Note: the PDK is modified. The flow below ran on ASAP7 with modified .lib files, in which the cells' delays, pin capacitances and power were randomly rescaled. The results are therefore not those of the original ASAP7. The other PDK files (.lef, .gds, wire RC) are unchanged.

## src/rtl/rca_4stage_pl_if.sv

```systemverilog
// Operand/result bundle for the 4-stage pipelined ripple-carry adder.
// The ovf signal exists only when RCA_4STAGE_PL_OVF_EN is defined.
interface rca_4stage_pl_if;
  logic       in_valid;
  logic [3:0] a;
  logic [3:0] b;
  logic       cin;
  logic [3:0] s;
  logic       c_out;
`ifdef RCA_4STAGE_PL_OVF_EN
  logic       ovf;
`endif
  logic       out_valid;

`ifdef RCA_4STAGE_PL_OVF_EN
  modport master (output in_valid, a, b, cin, input s, c_out, ovf, out_valid);
  modport slave  (input in_valid, a, b, cin, output s, c_out, ovf, out_valid);
`else
  modport master (output in_valid, a, b, cin, input s, c_out, out_valid);
  modport slave  (input in_valid, a, b, cin, output s, c_out, out_valid);
`endif
endinterface

```

## src/rtl/rca_4stage_pl.sv

```systemverilog
// 4-bit ripple-carry adder, one sum bit per pipeline stage, latency 4, 1/clk.
// Optional macro RCA_4STAGE_PL_OVF_EN adds a registered signed-overflow flag.
module rca_stage (
  input  logic clock,
  input  logic reset,
  input  logic a_bit,
  input  logic b_bit,
  input  logic c_in,
  output logic s_q,
  output logic c_q
);
  always_ff @(posedge clock) begin
    if (reset) begin
      s_q <= 1'b0;
      c_q <= 1'b0;
    end else begin
      s_q <= a_bit ^ b_bit ^ c_in;
      c_q <= (a_bit & b_bit) | (c_in & (a_bit ^ b_bit));
    end
  end
endmodule

module rca_4stage_pl (
  input logic            clock,
  input logic            reset,
  rca_4stage_pl_if.slave bus
);
  localparam int STAGES = 4;

  logic [STAGES-1:0] a_sk, b_sk;   // operand bits aligned to their stage
  logic [STAGES-1:0] c_chain;
  logic [STAGES-1:0] s_bit, c_bit;
  logic [STAGES-1:0] s_out;
  logic [STAGES:0]   vld_pipe;

  assign a_sk[0]    = bus.a[0];
  assign b_sk[0]    = bus.b[0];
  assign c_chain[0] = bus.cin;

  // Bit k waits k cycles so it meets the carry produced from the same operand set
  for (genvar k = 1; k < STAGES; k++) begin : g_skew
    logic [k-1:0] a_sr, b_sr;
    always_ff @(posedge clock) begin
      if (reset) begin
        a_sr <= '0;
        b_sr <= '0;
      end else begin
        a_sr[0] <= bus.a[k];
        b_sr[0] <= bus.b[k];
        for (int j = 1; j < k; j++) begin
          a_sr[j] <= a_sr[j-1];
          b_sr[j] <= b_sr[j-1];
        end
      end
    end
    assign a_sk[k]    = a_sr[k-1];
    assign b_sk[k]    = b_sr[k-1];
    assign c_chain[k] = c_bit[k-1];
  end

  rca_stage u_stage [STAGES-1:0] (
    .clock (clock),
    .reset (reset),
    .a_bit (a_sk),
    .b_bit (b_sk),
    .c_in  (c_chain),
    .s_q   (s_bit),
    .c_q   (c_bit)
  );

  // Early sum bits are held back so the whole word leaves with bit 3
  for (genvar k = 0; k < STAGES-1; k++) begin : g_deskew
    localparam int D = STAGES-1-k;
    logic [D-1:0] d_sr;
    always_ff @(posedge clock) begin
      if (reset) begin
        d_sr <= '0;
      end else begin
        d_sr[0] <= s_bit[k];
        for (int j = 1; j < D; j++) d_sr[j] <= d_sr[j-1];
      end
    end
    assign s_out[k] = d_sr[D-1];
  end
  assign s_out[STAGES-1] = s_bit[STAGES-1];

  assign vld_pipe[0] = bus.in_valid;
  always_ff @(posedge clock) begin
    if (reset) vld_pipe[STAGES:1] <= '0;
    else       vld_pipe[STAGES:1] <= vld_pipe[STAGES-1:0];
  end

`ifdef RCA_4STAGE_PL_OVF_EN
  // Signed overflow: carry into the MSB differs from carry out of it
  logic ovf_q;
  always_ff @(posedge clock) begin
    if (reset) ovf_q <= 1'b0;
    else       ovf_q <= c_chain[STAGES-1] ^
                        ((a_sk[STAGES-1] & b_sk[STAGES-1]) |
                         (c_chain[STAGES-1] & (a_sk[STAGES-1] ^ b_sk[STAGES-1])));
  end
  assign bus.ovf = ovf_q;
`endif

  assign bus.s         = s_out;
  assign bus.c_out     = c_bit[STAGES-1];
  assign bus.out_valid = vld_pipe[STAGES];
endmodule

```

## src/flat_wrapper.sv

```systemverilog
// flat-port wrapper written by rule: the top's interface ports become plain ports
module rca_4stage_pl_flat 
  (clock, reset, bus_in_valid, bus_a, bus_b, bus_cin, bus_s, bus_c_out, bus_out_valid);
  rca_4stage_pl_if bus_i ();
  input logic clock;
  input logic reset;
  input wire logic [$bits(bus_i.in_valid)-1:0] bus_in_valid;
  input wire logic [$bits(bus_i.a)-1:0] bus_a;
  input wire logic [$bits(bus_i.b)-1:0] bus_b;
  input wire logic [$bits(bus_i.cin)-1:0] bus_cin;
  output wire logic [$bits(bus_i.s)-1:0] bus_s;
  output wire logic [$bits(bus_i.c_out)-1:0] bus_c_out;
  output wire logic [$bits(bus_i.out_valid)-1:0] bus_out_valid;
  assign bus_i.in_valid = bus_in_valid;
  assign bus_i.a = bus_a;
  assign bus_i.b = bus_b;
  assign bus_i.cin = bus_cin;
  assign bus_s = bus_i.s;
  assign bus_c_out = bus_i.c_out;
  assign bus_out_valid = bus_i.out_valid;
  rca_4stage_pl u_core (.clock(clock), .reset(reset), .bus(bus_i));
endmodule
```

## config.mk

```make
export PLATFORM = asap7
export DESIGN_NAME = rca_4stage_pl_flat
export DESIGN_NICKNAME = d
export VERILOG_FILES = /design/src/rtl/rca_4stage_pl_if.sv /design/src/rtl/rca_4stage_pl.sv /design/src/flat_wrapper.sv
export SDC_FILE = /design/constraint.sdc
export NUM_CORES = 1
export LEC_CHECK = 0
export ABC_CLOCK_PERIOD_IN_PS = 700
export BUFFER_PORTS_ARGS = -buffer_cell BUFx4_ASAP7_75t_R
export CAP_MARGIN = 20
export CORE_UTILIZATION = 55
export CORNER = TC
export CTS_BUF_LIST = BUFx4_ASAP7_75t_R
export DETAILED_ROUTE_END_ITERATION = 12
export GPL_TIMING_DRIVEN = 0
export PLACE_DENSITY = 0.86
export RECOVER_POWER = 25
export SLEW_MARGIN = 20
export SYNTH_ARGS = -nofsm -noshare
export SYNTH_HDL_FRONTEND = slang
export SYNTH_HIERARCHICAL = 1
export SYNTH_MINIMUM_KEEP_SIZE = 0
export SYNTH_SLANG_ARGS = --single-unit
export TC_NLDM_LIB_FILES = /design/modified/asap7sc7p5t_AO_RVT_TT_nldm_211120.lib /design/modified/asap7sc7p5t_INVBUF_RVT_TT_nldm_220122.lib /design/modified/asap7sc7p5t_OA_RVT_TT_nldm_211120.lib /design/modified/asap7sc7p5t_SIMPLE_RVT_TT_nldm_211120.lib /design/modified/asap7sc7p5t_SEQ_RVT_TT_nldm_220123.lib
```

## constraint.sdc

```tcl
# times in ps, capacitances in fF
create_clock -name clock -period 700 [get_ports clock]
set_input_delay 105 -clock clock [delete_from_list [all_inputs] [get_ports clock]]
set_output_delay 105 -clock clock [all_outputs]
set_load 5 [all_outputs]
```

## asap7_excerpts/config.mk

```make
# From asap7/config.mk (excerpt)
# The design's config.mk overrides what is set with ?=.
export DONT_USE_CELLS          = *x1p*_ASAP7* *xp*_ASAP7*
export DONT_USE_CELLS          += SDF* ICG*
export PLACE_DENSITY ?= 0.60
export MIN_ROUTING_LAYER       ?= M2
export MIN_CLK_ROUTING_LAYER   ?= M4
export MAX_ROUTING_LAYER       ?= M7
```

## asap7_excerpts/tech.lef

```lef
# From asap7/lef/asap7_tech_1x_201209.lef (excerpt)
LAYER M1
  TYPE ROUTING ;
  DIRECTION VERTICAL ;
  PITCH 0.036 ;
  WIDTH 0.018 ;
END M1
LAYER M2
  TYPE ROUTING ;
  DIRECTION HORIZONTAL ;
  WIDTH 0.018 ;
  PITCH 0.045 0.036 ;
END M2
LAYER M3
  TYPE ROUTING ;
  DIRECTION VERTICAL ;
  PITCH 0.036 ;
  WIDTH 0.018 ;
END M3
LAYER M4
  TYPE ROUTING ;
  DIRECTION HORIZONTAL ;
  PITCH 0.048 ;
  WIDTH 0.024 ;
END M4
LAYER M5
  TYPE ROUTING ;
  DIRECTION VERTICAL ;
  PITCH 0.048 ;
  WIDTH 0.024 ;
END M5
LAYER M6
  TYPE ROUTING ;
  DIRECTION HORIZONTAL ;
  PITCH 0.064 ;
  WIDTH 0.032 ;
END M6
LAYER M7
  TYPE ROUTING ;
  DIRECTION VERTICAL ;
  PITCH 0.064 ;
  WIDTH 0.032 ;
  TYPE ROUTING ;
  DIRECTION VERTICAL ;
END M7
# From asap7/lef/asap7sc7p5t_28_R_1x_220121a.lef (excerpt)
SITE asap7sc7p5t
  CLASS CORE ;
  SIZE 0.054 BY 0.270 ;
END asap7sc7p5t
```

## asap7_excerpts/setRC.tcl

```tcl
# From asap7/setRC.tcl (excerpt)
# kohm/um and fF/um, for estimates until the routed wires are extracted.
set_layer_rc -layer M2 -resistance 4.62311E-02 -capacitance 1.84542E-01
set_layer_rc -layer M3 -resistance 3.63251E-02 -capacitance 1.53955E-01
set_layer_rc -layer M4 -resistance 2.03083E-02 -capacitance 1.89434E-01
set_layer_rc -layer M5 -resistance 1.93005E-02 -capacitance 1.71593E-01
set_layer_rc -layer M6 -resistance 1.18619E-02 -capacitance 1.76146E-01
set_layer_rc -layer M7 -resistance 1.25311E-02 -capacitance 1.47030E-01
set_wire_rc -signal -resistance 3.23151E-02 -capacitance 1.73323E-01
set_wire_rc -clock -resistance 5.13971E-02 -capacitance 1.44549E-01
```

## asap7_excerpts/modified/cells.lib

```liberty
/* modified .lib (not the original values) */
/* Excerpt of the modified library that the flow read. It holds, for a selection of cell families,
   the type with the most instances after synthesis. Some cells of the worst setup path after
   synthesis are included. Delay tables are given for some arcs of that path, cut to the rows and
   columns near its slews and loads. Of an arc's conditions, only those that set its delay on the
   path are kept. Further tables are examples, with their first few index points only. All files
   have the units and conditions of the first. Everything else is left out. */
/* /design/modified/asap7sc7p5t_INVBUF_RVT_TT_nldm_220122.lib (modified) */
library (asap7sc7p5t_INVBUF_RVT_TT_nldm_211120) {
  delay_model : table_lookup;
  capacitive_load_unit (1,ff);
  leakage_power_unit : "1pW";
  time_unit : "1ps";
  voltage_unit : "1V";
  nom_voltage : 0.7;
  lu_table_template (delay_template_7x7_x1) {
    variable_1 : input_net_transition;
    variable_2 : total_output_net_capacitance;
  }
  cell (BUFx2_ASAP7_75t_R) {
    area : 0.0729;
    leakage_power () {
      value : 171.897;
    }
    pin (Y) {
      direction : output;
      function : "A";
      timing () {
        related_pin : "A";
        timing_sense : positive_unate;
        timing_type : combinational;
        cell_rise (delay_template_7x7_x1) {
          index_1 ("5, 10, 20");
          index_2 ("1.44, 2.88, 5.76");
          values ( \
            "26.3942, 31.5618, 40.8739", \
            "29.1648, 34.2239, 43.7066", \
            "34.1999, 39.2931, 48.5641" \
          );
        }
      }
    }
    pin (A) {
      direction : input;
      capacitance : 0.662506;
      rise_capacitance : 0.662506;
      fall_capacitance : 0.662445;
    }
  }
  cell (INVx1_ASAP7_75t_R) {
    area : 0.04374;
    leakage_power () {
      value : 84.412;
    }
    pin (Y) {
      direction : output;
      function : "!A";
      timing () {
        related_pin : "A";
        timing_sense : negative_unate;
        timing_type : combinational;
        cell_fall (delay_template_7x7_x1) {
          index_1 ("20, 40");
          index_2 ("1.44, 2.88");
          values ( \
            "21.6664, 29.8108", \
            "28.8726, 39.8248" \
          );
        }
      }
    }
    pin (A) {
      direction : input;
      capacitance : 0.787309;
      rise_capacitance : 0.787309;
      fall_capacitance : 0.786952;
    }
  }
}
/* /design/modified/asap7sc7p5t_SIMPLE_RVT_TT_nldm_211120.lib (modified) */
library (asap7sc7p5t_SIMPLE_RVT_TT_nldm_211120) {
  lu_table_template (delay_template_7x7_x1) {
    variable_1 : input_net_transition;
    variable_2 : total_output_net_capacitance;
  }
  power_lut_template (power_template_7x7_x1) {
    variable_1 : input_transition_time;
    variable_2 : total_output_net_capacitance;
  }
  cell (AND2x2_ASAP7_75t_R) {
    area : 0.08748;
    leakage_power () {
      value : 184.237;
    }
    pin (Y) {
      direction : output;
      function : "(A * B)";
      timing () {
        related_pin : "A";
        timing_sense : positive_unate;
        timing_type : combinational;
        cell_rise (delay_template_7x7_x1) {
          index_1 ("5, 10, 20");
          index_2 ("1.44, 2.88");
          values ( \
            "34.7302, 41.1344", \
            "36.8951, 43.28", \
            "41.0212, 47.3951" \
          );
        }
      }
    }
    pin (A) {
      direction : input;
      capacitance : 0.589658;
      rise_capacitance : 0.589658;
      fall_capacitance : 0.573526;
    }
    pin (B) {
      direction : input;
      capacitance : 0.642113;
      rise_capacitance : 0.64175;
      fall_capacitance : 0.642113;
    }
  }
  cell (FAx1_ASAP7_75t_R) {
    area : 0.20412;
    leakage_power () {
      value : 237.652;
    }
    pin (CON) {
      direction : output;
      function : "(!A * !B) + (!A * !CI) + (!B * !CI)";
      timing () {
        related_pin : "B";
        timing_sense : negative_unate;
        timing_type : combinational;
        when : "(!A * CI)";
        cell_rise (delay_template_7x7_x1) {
          index_1 ("10, 20, 40");
          index_2 ("0.72, 1.44, 2.88");
          values ( \
            "35.0314, 44.3044, 62.4633", \
            "40.0222, 49.3825, 67.5521", \
            "49.9211, 59.4484, 77.6205" \
          );
        }
      }
      internal_power () {
        related_pin : "CI";
        when : "(!A * B)";
        rise_power (power_template_7x7_x1) {
          index_1 ("5, 10, 20");
          index_2 ("0.72, 1.44");
          values ( \
            "0.200126, 0.200903", \
            "0.198711, 0.199395", \
            "0.194391, 0.196466" \
          );
        }
      }
    }
    pin (SN) {
      direction : output;
      function : "(A * B * !CI) + (A * !B * CI) + (!A * B * CI) + (!A * !B * !CI)";
      timing () {
        related_pin : "CON";
        timing_sense : negative_unate;
        timing_type : combinational_fall;
        when : "(A * B * !CI)";
        cell_fall (delay_template_7x7_x1) {
          index_1 ("20, 40, 80");
          index_2 ("0.72, 1.44");
          values ( \
            "22.2815, 27.9902", \
            "29.0757, 36.8476", \
            "37.8759, 48.5718" \
          );
        }
      }
    }
    pin (A) {
      direction : input;
      capacitance : 1.84523;
      rise_capacitance : 1.84152;
      fall_capacitance : 1.84523;
    }
    pin (B) {
      direction : input;
      capacitance : 2.01668;
      rise_capacitance : 2.01582;
      fall_capacitance : 2.01668;
    }
    pin (CI) {
      direction : input;
      capacitance : 1.5094;
      rise_capacitance : 1.50722;
      fall_capacitance : 1.5094;
    }
  }
  cell (NOR2x1_ASAP7_75t_R) {
    area : 0.08748;
    leakage_power () {
      value : 76.3184;
    }
    pin (Y) {
      direction : output;
      function : "(!A * !B)";
      timing () {
        related_pin : "B";
        timing_sense : negative_unate;
        timing_type : combinational;
        cell_rise (delay_template_7x7_x1) {
          index_1 ("40, 80");
          index_2 ("0.72, 1.44, 2.88");
          values ( \
            "19.5945, 25.5174, 34.8257", \
            "24.8754, 32.9475, 45.376" \
          );
        }
      }
      internal_power () {
        related_pin : "B";
        rise_power (power_template_7x7_x1) {
          index_1 ("5, 10");
          index_2 ("0.72, 1.44, 2.88");
          values ( \
            "0.214396, 0.218598, 0.221617", \
            "0.207599, 0.214064, 0.215858" \
          );
        }
      }
    }
    pin (A) {
      direction : input;
      capacitance : 1.41192;
      rise_capacitance : 1.35888;
      fall_capacitance : 1.41192;
    }
    pin (B) {
      direction : input;
      capacitance : 1.43422;
      rise_capacitance : 1.43422;
      fall_capacitance : 1.43074;
    }
  }
}
/* /design/modified/asap7sc7p5t_SEQ_RVT_TT_nldm_220123.lib (modified) */
library (asap7sc7p5t_SEQ_RVT_TT_nldm_220123) {
  lu_table_template (delay_template_7x7) {
    variable_1 : input_net_transition;
    variable_2 : total_output_net_capacitance;
  }
  power_lut_template (passive_power_template_7x1) {
    variable_1 : input_transition_time;
  }
  cell (DFFHQNx1_ASAP7_75t_R) {
    area : 0.2916;
    leakage_power () {
      value : 245.819;
    }
    pin (QN) {
      direction : output;
      function : "IQN";
      timing () {
        related_pin : "CLK";
        timing_sense : non_unate;
        timing_type : rising_edge;
        cell_rise (delay_template_7x7) {
          index_1 ("5, 10");
          index_2 ("0.72, 1.44");
          values ( \
            "81.1121, 89.5422", \
            "84.0975, 92.5372" \
          );
        }
      }
    }
    pin (CLK) {
      direction : input;
      capacitance : 0.579178;
      rise_capacitance : 0.57885;
      fall_capacitance : 0.579178;
      internal_power () {
        when : "(!D * !QN)";
        fall_power (passive_power_template_7x1) {
          index_1 ("5, 10, 20");
          values ( \
            "0.614006, 0.610333, 0.604021" \
          );
        }
      }
    }
    pin (D) {
      direction : input;
      capacitance : 0.681763;
      rise_capacitance : 0.681763;
      fall_capacitance : 0.677961;
    }
    ff (IQN,IQNN) {
      clocked_on : "CLK";
      next_state : "!D";
    }
  }
}
```

# results with the modified .lib
Word level (Yosys, flattened, before mapping)
Cells that the tools add are included.
{ "totals": {"word_cells": 38, "out_inout_bits": 6, "register_bits": 30, "inputBits": 12} }
{ "classes": {"bitwise": 20} }
{ "op_table": {"columns": ["cell", "n"], "rows": [
  ["bitwise AND 1 bit", 8],
  ["bitwise XOR 1 bit", 8],
  ["bitwise OR 1 bit", 4]
]} }

Logic depth before layout (Yosys ltp)
{ "depth": {"ltp_word": 3, "depth_mapped": 3, "ltp_nobuf": 3} }

Modules after synthesis
The synthesis kept the hierarchy.
{ "modules_own_cells": {"columns": ["mod", "n_inst", "area_each_um2", "cells_each"], "rows": [
  ["rca_4stage_pl", 1, 9.710, 61],
  ["rca_stage", 4, 1.050, 7]
]} }

Worst setup path before layout
Ideal clock, no wire load.
{ "synth_timing": {"path_type": "reg2reg", "start": "reg u_core.g_skew[1].b_sr", "end": "reg u_core.u_stage[1].s_q", "t_arrival_ps": 233.3, "stages_incl_launch_ff": 4, "path_slack_ps": 434.1, "required_ps": 667.4, "setup_ps": 32.6, "cell_sequence": "DFFHQNx1 > INVx1 > FAx1 > NOR2x1"} }
{ "synth_via": {"elab_chain_cells": 2} }
{ "synth_rtl": {"columns": ["item", "line", "rtl"], "rows": [
  ["start, declared", "rca_4stage_pl.sv:42", "logic [k-1:0] a_sr, b_sr;"],
  ["start signal, assigned by index", "rca_4stage_pl.sv:52", "b_sr[j] <= b_sr[j-1];"],
  ["bitwise XOR 1 bit (2 in series)", "rca_4stage_pl.sv:17", "s_q <= a_bit ^ b_bit ^ c_in;"],
  ["end signal, assigned", "rca_4stage_pl.sv:17", null],
  ["end, declared", "rca_4stage_pl.sv:9", "output logic s_q,"]
]} }
Every way passes these cells.
A chain may end at the register's enable or synchronous reset.

Worst setup path after layout
{ "layout_timing": {"start": "reg u_core.g_deskew[1].d_sr[1]", "end": "out bus_s[1]"} }
{ "layout_lines": {"columns": ["item", "line", "rtl"], "rows": [
  ["start, declared", "rca_4stage_pl.sv:74", "logic [D-1:0] d_sr;"],
  ["start signal, assigned", "rca_4stage_pl.sv:77", "d_sr <= '0;"],
  ["end, declared", "flat_wrapper.sv:11", "output wire logic [$bits(bus_i.s)-1:0] bus_s;"]
]} }
No word-level cell between the ends.

Cells and area after synthesis, for the excerpt's cell types
{ "synth_cell_usage": {"columns": ["cell_type", "n", "area_um2"], "rows": [
  ["DFFHQNx1", 30, 8.748],
  ["NOR2x1", 20, 1.750],
  ["INVx1", 18, 0.787],
  ["AND2x2", 9, 0.787],
  ["FAx1", 4, 0.816],
  ["BUFx2", 4, 0.292],
  ["other types (4)", 4, 0.729],
  ["total", 89, 13.909]
]} }

Cell delays on the worst setup path before layout
Ideal clock, no wire load.
{ "synth_launch": {"path_type": "reg2reg", "launch_clock_arrival_ps": 0.0} }
{ "synth_arcs": {"columns": ["cell_type", "arc", "edge_in_out", "in_slew_ps", "fanout", "output_load_fF", "arc_delay_ps", "out_arrival_ps"], "rows": [
  ["DFFHQNx1", "CLK -> QN", "rise -> rise", 0.0, 1, 0.79, 78.9, 78.9],
  ["INVx1", "A -> Y", "rise -> fall", 32.1, 1, 2.02, 30.0, 108.9],
  ["FAx1", "B -> CON", "fall -> rise", 33.8, 1, 1.36, 55.2, 164.1],
  ["FAx1", "CON -> SN", "rise -> fall", 74.0, 1, 1.43, 46.7, 210.8],
  ["NOR2x1", "B -> Y", "fall -> rise", 65.3, 1, 0.68, 22.5, 233.3]
]} }
{ "synth_path_end": {"t_arrival_ps": 233.3, "required_ps": 667.4, "path_slack_ps": 434.1} }

# results with the modified .lib
==> impl.org <==
** Global route
- The first global-routing pass estimated 267 µm of wire.
- For this run, the total global-route usage over all layers was measured as under 10%.
- For this run the aggregate overflow at the end of global routing stands at 0.
- Entering global routing, the biggest net connects 11 pins.
- Via count of the first global-routing pass :: roughly 710

** Detailed routing
- For this block, the routed nets add up to between 100 and 150 µm of wire.
- In this run the remaining antenna-violating nets after routing total 0.
- Drt via density :: between 4 and 5
- The first detailed-routing pass took 2 iterations.
- After detailed routing, the average wire length per cell comes to just over 0.9 µm.
- The detailed router placed 637 vias in this run.
- Residual DRC :: 0
- Starting DRT DRC Count :: 18

** Timing
- Sum of negative setup slack :: 0 ps
- Maximum clock rate :: around 2500 MHz
- Setup violations remaining at the end of the flow were counted as 0.
- Final Hold Vio Count :: 0
- Setup repair after global routing missed its margin :: no
- The number of max-slew violations in the final report was 0.
- The routed design could run at a clock period as short as 397 ps.
- Between clock sinks in the finished design, the worst skew comes to ~4.8 ps.
- In this run the tightest slew margin relative to its limit is between 60% and 70%.
- For the pin with the worst max-slew slack, the measured transition is about 120 ps.
- Post-route clock period utilization :: 56.7%

** Clock network
- # hold bufs at CTS :: 0
- Insertion delay to the later sink of the worst-skew pair :: ~90 ps
- The number of setup buffers added after CTS is 0.
- The number of clock buffers added by TritonCTS is 5.
- CTS built an H-tree with a depth of 2.
- Clock tree synthesis selected as its root buffer the cell BUFx4_ASAP7_75t_R.
- Worst-case clock buffer depth :: 2
- Once the clock tree was built, the resizer swapped 0 gates to a different size.
- TritonCTS built the clock tree.
- Total number of clock tree sinks :: 30
- Clk pin slew, worst setup/hold paths :: 33 ps

** Setup path
- The critical path runs through a total of 3 cells.
- Path type of the worst setup path :: flop to output port
- Register-to-register setup slack :: 417 ps
- Together, buffers and inverters on the worst path number 3.
- Worst flop-to-flop path startpoint :: u_core/g_skew[3].b_sr[2]$_SDFF_PP0_
- Logic depth of the worst register-to-register path :: 3
- Traced cell by cell, the critical path runs through INVx1 > BUFx2 > BUFx4.
- In this run the worst path has a maximum fanout of 1.
- Critical register-to-register path endpoint :: u_core/u_stage[3]/s_q$_SDFF_PP0_
- Data arrives at the worst endpoint at 292 ps.
- The slowest stage of the critical path is the DFFHQNx1_ASAP7_75t_R cell.
- Delay of the slowest cell on the worst path :: ~98 ps
- Crit. End Element :: output port
- Family of cells with the greatest summed delay on the critical path :: buffers and inverters
- Req. time, crit path :: between 500 and 600 ps
- Type of element launching the critical path :: flop

** Floorplanning
- The floorplan step defined a die boundary enclosing 49.4 µm².
- Standard cell core area :: 24.1 µm²
- The die is 7.03 µm wide.
- After floorplanning, the core was divided into 18 placement rows.
- Starting Density :: approximately 58%
- Number of top-level design ports :: 18
- Y dimension of the die :: 7.03 µm

** Yosys
- The synthesized netlist contains 10 unique library cells.
- Syn. warnings :: 37
- The synthesized design contains 30 register bits.
- Cell with the most instances after synthesis :: DFFHQNx1_ASAP7_75t_R
- Counting flops with an async set or reset pin after synthesis yields a share of 0%.
- Syn Std Cell Area :: between 10 and 15 µm²
- Proportion of netlist area held by the largest area contributor :: ~63%
- Counting every net in the synthesized netlist gives around 110.
- In the synthesized netlist the dominant register cell turns out to be DFFHQNx1_ASAP7_75t_R.
- Most frequent cells after synthesis :: 30 x DFFHQNx1_ASAP7_75t_R, 20 x NOR2x1_ASAP7_75t_R, 18 x INVx1_ASAP7_75t_R, 9 x AND2x2_ASAP7_75t_R
- Sequential fraction of the synthesis area :: a little over three fifths
- Cell type with the largest total area after synthesis :: DFFHQNx1_ASAP7_75t_R
- Synthesis produced a netlist whose cell count is 89.
- Averaged over all synthesized cells, the footprint is between 0.15 and 0.2 µm².
- In the post-synthesis netlist, the biggest area contributors are DFFHQNx1_ASAP7_75t_R 63%, NOR2x1_ASAP7_75t_R 13%, FAx1_ASAP7_75t_R 5.9%.

** Power
- Per report_power, the combinational group accounts for 8.9% of the total.
- For this design the static power due to leakage is 16.5 nW.
- Dividing total power by cell area gives a power density of about 5800 nW/µm².
- Register share of total power :: between 50% and 60%
- Reported net switching power :: around 0.000026 W
- Cell-internal power :: between 0.00007 and 0.00008 W
- Clock power share :: around 33%
- Net switching is between 20% and 30% of the power.
- The worst-case IR drop observed on VDD is 2.59 mV.

** Worst hold path
- HP Start :: bus_b[1]
- The worst hold path belongs to the class primary input to flop.
- Hold-critical path endpoint :: u_core/g_skew[1].b_sr$_SDFF_PP0_
- Worst hold path stage count :: 2

** Placement
- Final weighted congestion in routability-driven placement :: between 0.4 and 0.5
- Buffers placed on the I/O ports in this run total 17.
- DP Wirelength :: approximately 110 µm
- Including well taps, the total number of placed cells is 142.

** Run status
- The run finished with clean final reports.

** Layout
- Area growth from synthesis to layout :: 22.4%
- Layout Cells excl Fill :: 150
- The number of antenna diodes in the final layout is 0.
- Fraction of final layout cells sized beyond drive strength 1 :: 36.8%
- For this run, the post-layout net count is approximately 130.

** Flow run
- Max-cap violations :: 0
==> power groups by stage <==
stage	clock (W)	combinational [W]	sequential, W
4_1_cts	0.0000332	0.00000950	0.0000576
3_5_place_dp	0	0.00000948	0.0000599
5_1_grt	0.0000351	0.00000919	0.0000576
2_1_floorplan	0	0.00000654	0.0000598
3_3_place_gp	0	0.00000927	0.0000599
6_report	0.0000327	0.00000878	0.0000576
==> cells in the final DEF (no fill, tap or decap) <==
cell                   n
DFFHQNx1_ASAP7_75t_R  30
BUFx4_ASAP7_75t_R     21
NOR2x1_ASAP7_75t_R    20
INVx1_ASAP7_75t_R     18
AND2x2_ASAP7_75t_R     9
BUFx2_ASAP7_75t_R      7
FAx1_ASAP7_75t_R       4
INVx2_ASAP7_75t_R      3
INVx6_ASAP7_75t_R      1
AND2x4_ASAP7_75t_R     1
==> worst reg2reg max path: cells and delay by family, from the launching register on <==
kind                       cells  stage delay (ps)
buffers and inverters          1               30
and+or+nand+nor                1               27
adders and majority gates      1              105
DFF                            1               97
==> worst max-delay path by stage <==
stage | from | to
after global placement | reset | u_core/g_skew[3].a_sr[0]$_SDFF_PP0_
after CTS | u_core/g_deskew[1].d_sr[1]$_SDFF_PP0_ | bus_s[1]
after global routing | u_core/g_deskew[1].d_sr[1]$_SDFF_PP0_ | bus_s[1]
after detailed placement | reset | u_core/g_skew[2].a_sr[0]$_SDFF_PP0_
after floorplan | u_core/g_skew[1].b_sr$_SDFF_PP0_ | u_core/u_stage[1]/s_q$_SDFF_PP0_
final | u_core/g_deskew[1].d_sr[1]$_SDFF_PP0_ | bus_s[1]
==> state kept, by name (all words and copies together) (netlist names) <==
register,flops
u_core/vld_pipe,3
u_core/g_deskew.d_sr,6
u_core/bus.out_valid,1
u_core/u_stage/s_q,4
u_core/u_stage/c_q,4
u_core/g_skew.b_sr,6
u_core/g_skew.a_sr,6
==> layout make-up <==
type,instances,area [µm²]
Inverter,19,0.904
Tap cell,36,1.05
Sequential cell,30,8.75
Multi-Input combinational cell,34,3.50
Clock inverter,3,0.175
Buffer,6,0.437
Clock buffer,5,0.510
Timing Repair Buffer,17,1.71
Fill cell,133,7.12
==> cells by family (layout without fill, tap and decap cells) <==
family / count (synthesis) / count (layout) / share of synthesized area (%)
DFF: 30 / 30 / 62.9
adders and majority gates: 4 / 4 / 5.87
and+or+nand+nor: 30 / 30 / 19.3
buffers and inverters: 25 / 50 / 11.9
==> metrics by stage <==
step | hold slack (ps) | cell area (µm²) | setup WS (ps) | total power (W) | util [%]
after CTS | 53.5 | 17.4 | 300 | 0.000100 | 72.0
final | 54.9 | 17.0 | 303 | 0.0000990 | 70.5
after global routing | 50.4 | 17.0 | 291 | 0.000102 | 70.5
after floorplan | 88.0 | 13.9 | 434 | 0.0000664 | -
after global placement | 88.1 | 16.7 | 379 | 0.0000691 | 69.1
after detailed placement | 88.9 | 16.7 | 374 | 0.0000694 | 69.1
==> metal layers <==
metal | up-vias | track usage [%] | wire length [µm]
M7 | - | 0 | 0
M2 | 316 | 6.25 | 39
M5 | 0 | 2.07 | 4
M6 | 0 | 0 | 0
M3 | 34 | 9.38 | 69
M4 | 6 | 5.31 | 25
M1 | 281 | - | -
Power figures use the tool's default switching activity.
